## src/rtl/regfile_stack_ctrl_if.sv

```systemverilog
// Request/status bundle between a core and the register-file stack controller.
// The controller takes the slave side; the requester takes the master side.
interface regfile_stack_ctrl_if #(
   parameter int LW = 2
) ();
   logic          i_push_req;
   logic          i_pop_req;
   logic          i_clear_err;
   logic          o_busy;
   logic          o_done;
   logic [LW-1:0] o_level;
   logic [LW-1:0] o_rd_level;
   logic [LW-1:0] o_wr_level;
   logic [4:0]    o_cp_addr;
   logic          o_cp_we;
   logic          o_overflow;
   logic          o_underflow;

   modport master (
      output i_push_req, i_pop_req, i_clear_err,
      input  o_busy, o_done, o_level, o_rd_level, o_wr_level,
      input  o_cp_addr, o_cp_we, o_overflow, o_underflow
   );

   modport slave (
      input  i_push_req, i_pop_req, i_clear_err,
      output o_busy, o_done, o_level, o_rd_level, o_wr_level,
      output o_cp_addr, o_cp_we, o_overflow, o_underflow
   );
endinterface

```

## src/rtl/regfile_stack_ctrl.sv

```systemverilog
// Register-file stack level controller: push copies COPY_N registers into
// the new level one per cycle, pop just steps back; all outputs from state.
module regfile_stack_ctrl #(
   parameter int DEPTH     = 4,
   parameter int COPY_N    = 2,
   parameter int COPY_BASE = 10,
   parameter int LW        = $clog2(DEPTH)
) (
   input logic                 i_clk,
   input logic                 i_reset,
   regfile_stack_ctrl_if.slave bus
);
   localparam int KW = 4;
   localparam logic [KW-1:0] K_LAST = KW'((COPY_N == 0) ? 0 : COPY_N - 1);
   localparam logic [LW-1:0] TOP    = LW'(DEPTH - 1);

   typedef enum logic [1:0] {IDLE, COPY, DONE} state_t;

   state_t        state_q, state_d;
   logic [LW-1:0] level_q, level_d;
   logic [KW-1:0] k_q, k_d;
   logic          ovf_q, ovf_d;
   logic          unf_q, unf_d;

   always_ff @(posedge i_clk or negedge i_reset) begin
      if (!i_reset) begin
         state_q <= IDLE;
         level_q <= '0;
         k_q     <= '0;
         ovf_q   <= 1'b0;
         unf_q   <= 1'b0;
      end else begin
         state_q <= state_d;
         level_q <= level_d;
         k_q     <= k_d;
         ovf_q   <= ovf_d;
         unf_q   <= unf_d;
      end
   end

   always_comb begin
      state_d = state_q;
      level_d = level_q;
      k_d     = k_q;
      ovf_d   = ovf_q;
      unf_d   = unf_q;
      // Clear first so a flag set in the same cycle wins.
      if (bus.i_clear_err) begin
         ovf_d = 1'b0;
         unf_d = 1'b0;
      end
      unique case (state_q)
         IDLE: begin
            if (bus.i_push_req) begin
               state_d = DONE;
               if (level_q == TOP) begin
                  ovf_d = 1'b1;
               end else if (COPY_N == 0) begin
                  level_d = level_q + LW'(1);
               end else begin
                  state_d = COPY;
                  k_d     = '0;
               end
            end else if (bus.i_pop_req) begin
               state_d = DONE;
               if (level_q == '0) begin
                  unf_d = 1'b1;
               end else begin
                  level_d = level_q - LW'(1);
               end
            end
         end
         COPY: begin
            if (k_q == K_LAST) begin
               level_d = level_q + LW'(1);
               k_d     = '0;
               state_d = DONE;
            end else begin
               k_d = k_q + KW'(1);
            end
         end
         DONE: state_d = IDLE;
         default: state_d = IDLE;
      endcase
   end

   assign bus.o_busy      = (state_q != IDLE);
   assign bus.o_done      = (state_q == DONE);
   assign bus.o_level     = level_q;
   assign bus.o_rd_level  = level_q;
   assign bus.o_cp_we     = (state_q == COPY);
   assign bus.o_wr_level  = (state_q == COPY) ? level_q + LW'(1) : level_q;
   assign bus.o_cp_addr   = (state_q == COPY) ? 5'(COPY_BASE) + 5'(k_q) : 5'd0;
   assign bus.o_overflow  = ovf_q;
   assign bus.o_underflow = unf_q;
endmodule
```

## src/flat_wrapper.sv

```systemverilog
// flat-port wrapper written by rule: the top's interface ports become plain ports
module regfile_stack_ctrl_flat 
#(
   parameter int DEPTH     = 4,
   parameter int COPY_N    = 2,
   parameter int COPY_BASE = 10,
   parameter int LW        = $clog2(DEPTH)
)
  (i_clk, i_reset, bus_i_push_req, bus_i_pop_req, bus_i_clear_err, bus_o_busy, bus_o_done, bus_o_level, bus_o_rd_level, bus_o_wr_level, bus_o_cp_addr, bus_o_cp_we, bus_o_overflow, bus_o_underflow);
  regfile_stack_ctrl_if #(.LW(LW)) bus_i ();
  input logic i_clk;
  input logic i_reset;
  input wire logic [$bits(bus_i.i_push_req)-1:0] bus_i_push_req;
  input wire logic [$bits(bus_i.i_pop_req)-1:0] bus_i_pop_req;
  input wire logic [$bits(bus_i.i_clear_err)-1:0] bus_i_clear_err;
  output wire logic [$bits(bus_i.o_busy)-1:0] bus_o_busy;
  output wire logic [$bits(bus_i.o_done)-1:0] bus_o_done;
  output wire logic [$bits(bus_i.o_level)-1:0] bus_o_level;
  output wire logic [$bits(bus_i.o_rd_level)-1:0] bus_o_rd_level;
  output wire logic [$bits(bus_i.o_wr_level)-1:0] bus_o_wr_level;
  output wire logic [$bits(bus_i.o_cp_addr)-1:0] bus_o_cp_addr;
  output wire logic [$bits(bus_i.o_cp_we)-1:0] bus_o_cp_we;
  output wire logic [$bits(bus_i.o_overflow)-1:0] bus_o_overflow;
  output wire logic [$bits(bus_i.o_underflow)-1:0] bus_o_underflow;
  assign bus_i.i_push_req = bus_i_push_req;
  assign bus_i.i_pop_req = bus_i_pop_req;
  assign bus_i.i_clear_err = bus_i_clear_err;
  assign bus_o_busy = bus_i.o_busy;
  assign bus_o_done = bus_i.o_done;
  assign bus_o_level = bus_i.o_level;
  assign bus_o_rd_level = bus_i.o_rd_level;
  assign bus_o_wr_level = bus_i.o_wr_level;
  assign bus_o_cp_addr = bus_i.o_cp_addr;
  assign bus_o_cp_we = bus_i.o_cp_we;
  assign bus_o_overflow = bus_i.o_overflow;
  assign bus_o_underflow = bus_i.o_underflow;
  regfile_stack_ctrl #(.DEPTH(DEPTH), .COPY_N(COPY_N), .COPY_BASE(COPY_BASE), .LW(LW)) u_core (.i_clk(i_clk), .i_reset(i_reset), .bus(bus_i));
endmodule
```

## config.mk

```make
export PLATFORM = asap7
export DESIGN_NAME = regfile_stack_ctrl_flat
export DESIGN_NICKNAME = d
export VERILOG_FILES = /design/src/rtl/regfile_stack_ctrl_if.sv /design/src/rtl/regfile_stack_ctrl.sv /design/src/flat_wrapper.sv
export SDC_FILE = /design/constraint.sdc
export NUM_CORES = 1
export LEC_CHECK = 0
export ABC_AREA = 1
export BUFFER_PORTS_ARGS = -buffer_cell BUFx2_ASAP7_75t_R
export CAP_MARGIN = 20
export CORE_ASPECT_RATIO = 1.1
export CORE_MARGIN = 1
export CORE_UTILIZATION = 50
export CORNER = WC
export CTS_BUF_LIST = BUFx8_ASAP7_75t_R
export DETAILED_ROUTE_END_ITERATION = 8
export GPL_ROUTABILITY_DRIVEN = 0
export PLACE_DENSITY = 0.77
export SYNTH_ARGS = -nofsm -noshare
export SYNTH_HDL_FRONTEND = slang
export SYNTH_SLANG_ARGS = --single-unit
```

## constraint.sdc

```tcl
# times in ps, capacitances in fF
create_clock -name i_clk -period 835 [get_ports i_clk]
set_input_delay 125.25 -clock i_clk [delete_from_list [all_inputs] [get_ports i_clk]]
set_output_delay 125.25 -clock i_clk [all_outputs]
set_load 5 [all_outputs]
```

Word-level counts from Yosys, hierarchy flattened

Cells that the tools add are included.

Register bits: 10
Input bits: 5
Output and inout port bits: 16
Logic and storage cells: 52

Add/sub/neg operators: 4
Equal/unequal tests: 11
Muxes and demuxes: 25
Reductions and logical operators: 7

Operators with widths:

| cell                  | number |
|---|---|
| $mux W2               | 9 |
| $mux W4               | 3 |
| $ne A2 B2 Y1 const B  | 5 |
| $mux W1               | 9 |
| $pmux W2 S2           | 2 |
| $pmux W4 S2           | 1 |
| $add A4 B4 Y5 const A | 1 |
| $mux W5               | 1 |
| $reduce_and A5 Y1     | 1 |
| $add A4 B1 Y4 const B | 1 |
| $eq A2 B2 Y1 const B  | 2 |
| $eq A4 B1 Y1 const B  | 1 |
| $logic_not A2 Y1      | 2 |
| $reduce_bool A2 Y1    | 2 |
| $ne A3 B3 Y1 const B  | 1 |
| $reduce_and A3 Y1     | 1 |
| $add A2 B1 Y2 const B | 1 |
| $eq A2 B1 Y1 const B  | 1 |
| $ne A2 B1 Y1 const B  | 1 |
| $reduce_and A2 Y1     | 1 |
| $sub A2 B1 Y2 const B | 1 |

Longest topological paths before layout

Gate-level depths: netlist (run 1).

Depth after elaboration: 5
Depth in mapped cells: 6
Gate-level depth less buffers: 6

Least setup slack after synthesis (run 1)

No wires, ideal clock.

Path kind: register to output
Start point: register u_core.state_q[1]
End point: output bus_o_wr_level[1]
Arrival time: 281.2 ps
Required time: 709.8 ps
Path slack: 428.6 ps
Stages on the path, launching flop included: 5
Path buffers: 0
Cell sequence: DFFASRHQNx1 > INVx4 > NOR2x2 > NOR2x1 > AO21x1

Word-level cells in the longest chain between the ends: 2

Ends and longest elaborated chain:

| what                   | line                     | text |
|---|---|---|
| from (decl)            | regfile_stack_ctrl.sv:19 | `state_t state_q, state_d;` |
| from (signal assigned) | regfile_stack_ctrl.sv:33 | `state_q <= state_d;` |
| $eq A2 B1 Y1           | -                        |  |
| named net bus_o_cp_we  | flat_wrapper.sv:22       | `output wire logic [$bits(bus_i.o_cp_we)-1:0] bus_o_cp_we;` |
| $mux W2                | regfile_stack_ctrl.sv:92 | `assign bus.o_wr_level = (state_q == COPY) ? level_q + LW'(1) : level_q;` |
| to (decl)              | flat_wrapper.sv:20       | `output wire logic [$bits(bus_i.o_wr_level)-1:0] bus_o_wr_level;` |

The timed path passes the listed nets, and every way through them passes these cells.

Worst setup path after layout (run 1)

Start point: register u_core.state_q[1]
End point: output bus_o_wr_level[0]

Word-level cells in the longest chain between the ends: 2

Ends and longest elaborated chain:

| what         | line |
|---|---|
| $eq A2 B1 Y1 | regfile_stack_ctrl.sv:92 |
| $mux W2      | regfile_stack_ctrl.sv:92 |

Every way passes these cells.

==> out/qor.log, run 1 <==
qor: routing.routed_wire_per_std_cell 1.29 um
qor: clock_network.tritoncts.num_buffers 3
qor: finish.final_cell_area 14.1 sq um
qor: yosys.synth-warning-count 1
qor: sta.finalHoldViolCount 0
qor: clock_network.post_cts_resized 0
qor: routing.wl_m2 65 um
qor: sta.period_share 0.583
qor: clock_network.cts_root_buf BUFx8_ASAP7_75t_R
qor: placed_design.place.port_buffers 20
qor: routing.detailroute.wirelength.m3 90 um
qor: sta.final_period_minus_worst_setup_slack 487 ps
qor: die.rows 17
qor: power_and_ir_drop.power_switching_share 0.492
qor: sta.fin_setup_tns 0 ps
qor: routing.drt_pass_1_iters 2
qor: setup_path.worst_setup_path_end_kind primary output
qor: die.die_w 6.48 um
qor: clock_network.postCtsSetupRepairBufs 0
qor: yosys.synthesis.area 11.0 sq um
qor: routing.drc 0
qor: routing.finalWirelength 182 um
qor: die.floorplan.die_area 44.8 sq um
qor: yosys.synth_seq_area_share 0.344
qor: setup_path.crit_type flop to primary output
qor: placed_design.place.detailed.instances 137
qor: sta.max_slew_margin 0.656
qor: placed_design.dp_hpwl 147 um
qor: sta.setup_viol 0
qor: finish.final_net_count 113
qor: die.initial_utilization 0.542
qor: global_route.grtUsageTotal 0.0543
qor: finish.n_fill_cell 116
qor: finish.antenna-diode-count 0
qor: routing.dr_total_vias 757
qor: clock_network.ctsLongestPathBuffers 2
qor: die.die_height 6.92 um
qor: power_and_ir_drop.power_density 7800 mW/mm^2
qor: sta.worst_skew 1.33 ps
qor: sta.setup_slack 348 ps
qor: finish.layoutNonFillerInstCount 141
qor: power_and_ir_drop.p_switching 0.0541 mW
qor: setup_path.worstSetupStartpointType flop
qor: power_and_ir_drop.design_power_total 0.110 mW
qor: power_and_ir_drop.power.combinational.fraction 0.627
qor: finish.end_of_flow_core_utilization 0.694
qor: power_and_ir_drop.p_leak 140 nW
qor: setup_path.critical_path_arrival 362 ps
qor: clock_network.number_of_levels_the_h_tree_was_split_into 1
qor: die.core_region_area 20.3 sq um
qor: global_route.grt_remaining_overflow 0
qor: routing.drt_iter0_drc 23
qor: sta.worst_slew_pin_slew 110 ps
qor: yosys.yosysUniqueCellTypes 29
qor: placed_design.pre_cts_setup_slack 414 ps
qor: sta.achievable_frequency 2050 MHz
qor: routing.avgViaCountPerCell 5.37
qor: sta.unrepaired_setup_endpoints_after_global_routing false
qor: global_route.via_count_of_the_first_global_routing_pass 751
qor: finish.area_delta_synth_final 27.9%
qor: clock_network.clkLatencyLatePin 60 ps
qor: yosys.synth.avg_cell_area 0.138 sq um
qor: clock_network.postCtsHoldBufs 0
qor: setup_path.worstPathRequired 710 ps
qor: finish.layout-drive-gt1-share 0.430
qor: global_route.grt_max_degree 11
qor: yosys.ys_seq_elements 10
qor: placed_design.dpl-instance-area 13.4 sq um
qor: outcome.result_of_the_run finished, final reports clean
qor: sta.timing_max_transition_violations_final 0
qor: global_route.grt_first_pass_wirelength 312 um
qor: setup_path.worst-path-max-fanout 9
qor: routing.routed-wl-m4 14 um
qor: run.drv_cap 0
qor: clock_network.clock-sinks 10
qor: sta.post_route_hold_slack 68.0 ps
qor: power_and_ir_drop.power.clock.fraction 0.153
qor: worst_hold_path.min-delay-path-class input port to async pin
qor: yosys.syn-instance-count 80
qor: clock_network.cts_tree built
qor: power_and_ir_drop.vdd_ir_drop_max 3.22 mV
qor: die.io-pin-count 21
qor: power_and_ir_drop.p_int 0.0557 mW
qor: clock_network.clkSlewWorstSetupHoldPaths 17 ps
qor: power_and_ir_drop.seq_power_share 0.220
qor: routing.ant_nets 0
[metal layers]
layer / GRT usage / share of wire
M7: 0 / 0
M6: 0 / 0
M5: 0.0344 / 0.066
M4: 0.0189 / 0.077
M3: 0.103 / 0.49
M2: 0.112 / 0.36
[power by group through the flow]
stage / logic, mW / clock network [mW] / registers (mW)
CTS: 0.0696 / 0.0171 / 0.0243
global route: 0.0719 / 0.0177 / 0.0247
global placement: 0.0690 / 0 / 0.0243
floorplan: 0.0619 / 0 / 0.0216
finish: 0.0690 / 0.0169 / 0.0242
detailed placement: 0.0692 / 0 / 0.0245
[worst max-delay path: stages, from the launching register on]
cell and delay, ps:
DFFASRHQNx1_ASAP7_75t_R 131, NAND2x2_ASAP7_75t_R 71, XOR2x2_ASAP7_75t_R 55, BUFx2_ASAP7_75t_R 42
[flip-flops by register name (all words and copies together), names as in the netlist]
register and cells:
u_core.k_q 4, u_core.bus.o_level 2, u_core.bus.o_underflow 1, u_core.state_q 2, u_core.bus.o_overflow 1
[final timing paths]
| path | start | endpoint | slack (ps) | cells past startpoint |
|---|---|---|---|---|
| max in group asynchronous | i_reset | u_core.bus.o_underflow | 749 | 1 |
| worst min-delay path | i_reset | u_core.bus.o_level[0] | 68 | 1 |
| worst min register to register | u_core.k_q[3] | u_core.k_q[3] | 84 | 1 |
| min in group i_clk | u_core.k_q[3] | u_core.k_q[3] | 84 | 1 |
| worst max register to register | u_core.state_q[0] | u_core.bus.o_level[1] | 508 | 5 |
| worst max-delay path | u_core.state_q[1] | bus_o_wr_level[0] | 348 | 3 |
[cell usage after synthesis, drive strengths merged]
cell type,count,share of area
OA21,1,0.0093
INV,14,0.069
XOR2,5,0.074
AO32,2,0.021
AND3,2,0.016
NAND3,3,0.067
AOI21,2,0.021
NOR3,1,0.015
AOI211,1,0.016
OAI21,2,0.021
XNOR2,1,0.015
BUF,6,0.042
TIEHI,1,0.0040
NAND2,7,0.071
NOR2,12,0.10
AO21,4,0.034
DFFASRHQN,10,0.34
OAI22,2,0.026
AND2,3,0.024
OR4,1,0.0093
[cell families (layout without fill, tap and decap cells)]
logic type / count (synthesis) / in the layout / synth area share
xor gates and xnor gates: 6 / 6 / 0.0886
other: 1 / 10 / 0.00397
buffers and inverters: 20 / 38 / 0.111
DFF: 10 / 10 / 0.344
and+or+nand+nor: 29 / 29 / 0.303
AOI/OAI and AO/OA: 14 / 14 / 0.149
[layout make-up]
class                      count  area, sq um  share of cell area
tap                           34        0.991              0.0703
inverter                      14        0.758              0.0538
sequential                    10         3.79               0.269
timing repair buffer          20         1.46               0.103
multi-input combinational     49         5.96               0.423
tie                           10        0.437              0.0310
clock buffer                   4        0.700              0.0496
[layout by cell type, fill, tap and decap left out, types with 2 or more instances in the layout]
cell type	instances
NOR2x1_ASAP7_75t_R	11
NAND2x1_ASAP7_75t_R	4
XOR2x2_ASAP7_75t_R	4
BUFx2_ASAP7_75t_R	20
AND2x2_ASAP7_75t_R	3
TIEHIx1_ASAP7_75t_R	10
AO21x2_ASAP7_75t_R	2
OAI22x1_ASAP7_75t_R	2
INVx3_ASAP7_75t_R	3
AOI21x1_ASAP7_75t_R	2
INVx1_ASAP7_75t_R	9
OAI21x1_ASAP7_75t_R	2
AO32x1_ASAP7_75t_R	2
BUFx8_ASAP7_75t_R	4
NAND2x2_ASAP7_75t_R	3
AND3x1_ASAP7_75t_R	2
AO21x1_ASAP7_75t_R	2
DFFASRHQNx1_ASAP7_75t_R	10
NAND3x2_ASAP7_75t_R	2
No activity file was read; power rests on OpenSTA's default activity.
==> run 2, diff against run 1 <==
Clock period 835 ps to 475 ps, I/O delays scaled along.
==> run 2 against run 1 <==
  * Cell area did not move
  * Via count fell by 2.9%
  * Sequential share of layout area did not move
  * Worst hold slack got worse by 54 ps
  * Cell count did not move
  * Die area did not move
  * Non-clock buffer count unchanged
  * Largest power group unchanged
==> out/qor.log, run 2 (same netlist as run 1, synthesis figures left out) <==
qor: clock_network.postCtsHoldBufs 0 [unchanged]
qor: setup_path.worst_r2r_path_depth 5 [unchanged]
qor: clock_network.ctsLongestPathBuffers 2 [unchanged]
qor: clock_network.number_of_levels_the_h_tree_was_split_into 1 [unchanged]
qor: routing.routed_wire_per_std_cell 1.28 um [-0.55%]
qor: setup_path.crit_type flop to primary output
qor: sta.post_route_hold_slack 13.8 ps [-54.2 ps]
qor: sta.worst_slew_pin_slew 109 ps [-0.691 ps]
qor: placed_design.place.port_buffers 20 [unchanged]
qor: finish.layoutNonFillerInstCount 141 [unchanged]
qor: finish.antenna-diode-count 0 [unchanged]
qor: routing.avgViaCountPerCell 5.21 [-2.9%]
qor: setup_path.worst_reg2reg_path_startpoint u_core.state_q[0]
qor: sta.finalHoldViolCount 0 [unchanged]
qor: clock_network.clkLatencyLatePin 60 ps [about the same]
qor: global_route.grt_remaining_overflow 0 [unchanged]
qor: sta.setup_viol 0 [unchanged]
qor: sta.worst_skew 1.23 ps [-0.0920 ps]
qor: die.io-pin-count 21 [unchanged]
qor: sta.final_period_minus_worst_setup_slack 432 ps
qor: clock_network.clkSlewWorstSetupHoldPaths 17 ps [about the same]
qor: setup_path.critical_path.reg2reg.endpoint u_core.bus.o_level[1]
qor: die.die_w 6.48 um [unchanged]
qor: setup_path.worst-path-max-fanout 9 [unchanged]
qor: setup_path.worst-r2r-setup-slack 149 ps [-359 ps]
qor: sta.unrepaired_setup_endpoints_after_global_routing false
qor: setup_path.worst_setup_path_end_kind primary output
qor: placed_design.place.detailed.instances 137 [unchanged]
qor: finish.largest-register u_core.k_q
qor: sta.timing_max_transition_violations_final 0 [unchanged]
qor: setup_path.worstSetupStartpointType flop
qor: clock_network.post_cts_resized 0 [unchanged]
qor: finish.largest_register_ff_count 4 [unchanged]
qor: routing.dr_total_vias 735 [-2.9%]
qor: sta.period_share 0.910
qor: clock_network.tritoncts.num_buffers 3 [unchanged]
qor: global_route.grtUsageTotal 0.0538 [-0.000485]
qor: global_route.via_count_of_the_first_global_routing_pass 745 [-0.80%]
qor: die.core_region_area 20.3 sq um [unchanged]
qor: setup_path.worstPathRequired 404 ps [-306 ps]
qor: clock_network.postCtsSetupRepairBufs 0 [unchanged]
qor: outcome.result_of_the_run finished, final reports clean
qor: global_route.grt_max_degree 11 [unchanged]
qor: die.die_height 6.92 um [unchanged]
qor: finish.n_fill_cell 121 [+4.3%]
qor: routing.drt_iter0_drc 19 [-17%]
qor: sta.fin_setup_tns 0 ps [unchanged]
qor: finish.layout.cells.most_common BUFx2_ASAP7_75t_R
qor: finish.area_delta_synth_final 27.9% [unchanged]
qor: die.initial_utilization 0.542 [unchanged]
qor: global_route.grt_first_pass_wirelength 311 um [-0.32%]
qor: finish.layout_common_cells 20 x BUFx2_ASAP7_75t_R, 11 x NOR2x1_ASAP7_75t_R, 10 x DFFASRHQNx1_ASAP7_75t_R, 10 x TIEHIx1_ASAP7_75t_R, 9 x INVx1_ASAP7_75t_R
qor: setup_path.endpoint bus_o_wr_level[0]
qor: clock_network.cts_tree built
qor: sta.achievable_frequency 2310 MHz
qor: worst_hold_path.min-delay-path-class input port to async pin
qor: power_and_ir_drop.vdd_ir_drop_max 5.04 mV [+57%]
qor: sta.max_slew_margin 0.658 [+0.00216]
qor: placed_design.dp_hpwl 146 um [-0.61%]
qor: clock_network.cts_root_buf BUFx8_ASAP7_75t_R
qor: power_and_ir_drop.power_density 13700 mW/mm^2 [+76%]
qor: routing.drt_pass_1_iters 2 [unchanged]
qor: finish.end_of_flow_core_utilization 0.694 [unchanged]
qor: power_and_ir_drop.design_power_total 0.193 mW [+76%]
qor: setup_path.start_point_of_the_critical_path u_core.state_q[1]
qor: run.drv_cap 0 [unchanged]
qor: setup_path.critical_path_arrival 361 ps [about the same]
qor: routing.finalWirelength 181 um [-0.55%]
qor: routing.drc 0 [unchanged]
qor: finish.final_net_count 113 [unchanged]
qor: die.floorplan.die_area 44.8 sq um [unchanged]
qor: clock_network.clock-sinks 10 [unchanged]
qor: finish.layout-drive-gt1-share 0.430 [unchanged]
qor: routing.ant_nets 0 [unchanged]
qor: power_and_ir_drop.p_leak 140 nW [unchanged]
qor: die.rows 17 [unchanged]
==> run 2: metrics by stage <==
step                      setup WS (ps)  area [sq um]
after floorplan                     123          11.4
after global placement              111          13.4
after detailed placement            108          13.4
after CTS                          41.8          14.1
after global routing               32.0          14.1
final                              42.9          14.1
==> run 2: how the worst min path moves through the flow <==
stage                     startpoint                     to  slack, ps  depth (start not counted)
final                        i_reset  u_core.bus.o_level[0]         14                          1
after global routing         i_reset  u_core.bus.o_level[0]         13                          1
after CTS                    i_reset          u_core.k_q[3]         14                          1
after detailed placement     i_reset  u_core.bus.o_level[0]         80                          1
after global placement       i_reset  u_core.bus.o_level[0]         80                          1
after floorplan              i_reset  u_core.bus.o_level[0]         43                          0
==> run 2: critical path: stages (launching register included) <==
cell and delay (ps):
DFFASRHQNx1_ASAP7_75t_R 131, NAND2x2_ASAP7_75t_R 70, XOR2x2_ASAP7_75t_R 55, BUFx2_ASAP7_75t_R 42
==> run 2: area by class of cell <==
class	instances	area, sq um	share of cell area
Tie cell	10	0.437	0.0310
Sequential cell	10	3.79	0.269
Timing Repair Buffer	20	1.46	0.103
Multi-Input combinational cell	49	5.96	0.423
Tap cell	34	0.991	0.0703
Inverter	14	0.758	0.0538
Clock buffer	4	0.700	0.0496
==> run 2: layer usage <==
metal | track usage | routed length [um]
M7 | 0 | 0
M6 | 0 | 0
M5 | 0.0325 | 10
M4 | 0.0198 | 10
M3 | 0.105 | 94
M2 | 0.108 | 66
==> run 2: report_power, final <==
group | leakage (nW) | switching (mW) | internal (mW)
registers | 21.2 | 0.0135 | 0.0291
logic | 105 | 0.0741 | 0.0467
clock network | 13.2 | 0.00739 | 0.0222
==> run 3, diff against run 2 <==
Settings changed: CTS_BUF_LIST BUFx8_ASAP7_75t_R to unset.
==> run 3 against run 2 <==
  * Register-to-register slack hardly changed
  * First-iteration DRC count fell by 11%
  * Cell count did not move
  * Routed wire length is 2.2% lower
  * Clock power fell by 41%
  * Clock-buffer cell count unchanged
  * Global-route usage down 0.11 points
  * Critical endpoint unchanged
  * Highest routed layer unchanged
==> out/qor.log, run 3 (same netlist as run 1, synthesis figures left out) <==
qor: sta.achievable_frequency 2290 MHz [-1.0%]
qor: routing.avgViaCountPerCell 5.06 [-3.0%]
qor: sta.setup_slack 38.5 ps [-4.42 ps]
qor: routing.finalWirelength 177 um [-2.2%]
qor: placed_design.place.port_buffers 20 [unchanged]
qor: outcome.result_of_the_run finished, final reports clean
qor: sta.worst_slew_pin_slew 111 ps [+1.18 ps]
qor: sta.final_period_minus_worst_setup_slack 437 ps [+4.42 ps]
qor: setup_path.worstSetupStartpointType flop
qor: die.rows 17 [unchanged]
qor: clock_network.clkSlewWorstSetupHoldPaths 33 ps [+17 ps]
qor: setup_path.worst-path-max-fanout 9 [unchanged]
qor: clock_network.post_cts_resized 0 [unchanged]
qor: global_route.grt_first_pass_wirelength 310 um [-0.32%]
qor: setup_path.crit_type flop to primary output
qor: setup_path.worstPathRequired 404 ps [about the same]
qor: die.die_height 6.92 um [unchanged]
qor: sta.finalHoldViolCount 0 [unchanged]
qor: routing.routed_wire_per_std_cell 1.26 um [-2.2%]
qor: die.io-pin-count 21 [unchanged]
qor: power_and_ir_drop.power_switching_share 0.523 [+0.0315]
qor: power_and_ir_drop.p_switching 0.0948 mW [-0.23%]
qor: sta.unrepaired_setup_endpoints_after_global_routing false
qor: routing.ant_nets 0 [unchanged]
qor: clock_network.cts_tree built
qor: routing.drc 0 [unchanged]
qor: power_and_ir_drop.power.clock.fraction 0.097 [-0.056]
qor: worst_hold_path.min-delay-path-class input port to async pin
qor: routing.drt_pass_1_iters 3 [+1]
qor: finish.antenna-diode-count 0 [unchanged]
qor: run.drv_cap 0 [unchanged]
qor: sta.max_slew_margin 0.655 [-0.00369]
qor: sta.fin_setup_tns 0 ps [unchanged]
qor: routing.dr_total_vias 713 [-3.0%]
qor: power_and_ir_drop.p_int 0.0862 mW [-12%]
qor: die.floorplan.die_area 44.8 sq um [unchanged]
qor: clock_network.number_of_levels_the_h_tree_was_split_into 1 [unchanged]
qor: die.core_region_area 20.3 sq um [unchanged]
qor: sta.setup_viol 0 [unchanged]
qor: setup_path.worst_setup_path_end_kind primary output
qor: power_and_ir_drop.seq_power_share 0.234 [+0.013]
qor: sta.post_route_hold_slack 9.21 ps [-4.59 ps]
qor: finish.layoutNonFillerInstCount 141 [unchanged]
qor: clock_network.postCtsSetupRepairBufs 0 [unchanged]
qor: finish.largest-register u_core.k_q
qor: finish.end_of_flow_core_utilization 0.679 [-0.0151]
qor: finish.layout-drive-gt1-share 0.430 [unchanged]
qor: global_route.via_count_of_the_first_global_routing_pass 740 [-0.67%]
qor: die.die_w 6.48 um [unchanged]
qor: power_and_ir_drop.power.combinational.fraction 0.668 [+0.042]
qor: clock_network.ctsLongestPathBuffers 2 [unchanged]
qor: setup_path.critical_path_arrival 365 ps [+4 ps]
qor: placed_design.dp_hpwl 146 um [unchanged]
qor: placed_design.pre_cts_setup_slack 108 ps [unchanged]
qor: global_route.grtUsageTotal 0.0527 [-0.00113]
qor: routing.drt_iter0_drc 17 [-2]
qor: placed_design.dpl-instance-area 13.4 sq um [unchanged]
qor: placed_design.place.detailed.instances 137 [unchanged]
qor: power_and_ir_drop.vdd_ir_drop_max 4.89 mV [-3.0%]
qor: finish.final_cell_area 13.8 sq um [-2.2%]
qor: sta.worst_skew 4.57 ps [+3.33 ps]
qor: global_route.grt_max_degree 11 [unchanged]
qor: power_and_ir_drop.design_power_total 0.181 mW [-6.2%]
qor: finish.area_delta_synth_final 25.1%
qor: power_and_ir_drop.p_leak 132 nW [-5.1%]
qor: power_and_ir_drop.power_density 13100 mW/mm^2 [-4.2%]
qor: finish.largest_register_ff_count 4 [unchanged]
qor: sta.period_share 0.919 [+0.00930]
qor: finish.layout.cells.most_common BUFx2_ASAP7_75t_R
qor: finish.layout_common_cells 23 x BUFx2_ASAP7_75t_R, 11 x NOR2x1_ASAP7_75t_R, 10 x DFFASRHQNx1_ASAP7_75t_R, 10 x TIEHIx1_ASAP7_75t_R, 9 x INVx1_ASAP7_75t_R
qor: sta.timing_max_transition_violations_final 0 [unchanged]
qor: clock_network.tritoncts.num_buffers 3 [unchanged]
qor: clock_network.postCtsHoldBufs 0 [unchanged]
qor: finish.final_net_count 113 [unchanged]
qor: clock_network.clkLatencyLatePin 59 ps [about the same]
qor: global_route.grt_remaining_overflow 0 [unchanged]
qor: die.initial_utilization 0.542 [unchanged]
qor: clock_network.clock-sinks 10 [unchanged]
qor: clock_network.cts_root_buf BUFx2_ASAP7_75t_R
## run 3: cell types whose count changed in the layout (fill, tap and decap cells not counted)
cell / delta
BUFx2_ASAP7_75t_R: +3
BUFx8_ASAP7_75t_R: -3
## run 3: final cells by class
| cell class | count | area (sq um) |
|---|---|---|
| multi-input combinational | 49 | 5.96 |
| tie | 10 | 0.437 |
| clock buffer | 4 | 0.394 |
| fill | 122 | 6.53 |
| inverter | 14 | 0.758 |
| sequential | 10 | 3.79 |
| tap | 34 | 0.991 |
| timing repair buffer | 20 | 1.46 |
## run 3: worst paths after layout
kind	startpoint	endpoint	slack (ps)	cells past startpoint
max reg2reg	u_core.state_q[0]	u_core.bus.o_level[1]	148	5
max in group asynchronous	i_reset	u_core.bus.o_overflow	442	1
min reg2reg	u_core.k_q[3]	u_core.k_q[3]	83	1
min in group i_clk	bus_i_clear_err	u_core.bus.o_underflow	45	3
max	u_core.state_q[1]	bus_o_wr_level[0]	38	3
min	i_reset	u_core.k_q[3]	9	1
## run 3: power by group through the flow
stage | Combinational [mW] | Clock, mW | Sequential [mW]
after detailed placement | 0.122 | 0 | 0.0431
final | 0.121 | 0.0176 | 0.0425
after floorplan | 0.109 | 0 | 0.0379
after CTS | 0.122 | 0.0178 | 0.0426
after global routing | 0.126 | 0.0188 | 0.0434
after global placement | 0.121 | 0 | 0.0426
## run 3: critical path, cell delays in order (launching register included)
cell and delay, ps:
DFFASRHQNx1_ASAP7_75t_R 136, NAND2x2_ASAP7_75t_R 71, XOR2x2_ASAP7_75t_R 55, BUFx2_ASAP7_75t_R 42
## run 3: layer usage
layer  global-route usage  wire, um
M7                      0         0
M6                      0         0
M5                 0.0242         7
M4                 0.0227         9
M3                  0.104        94
M2                  0.108        65
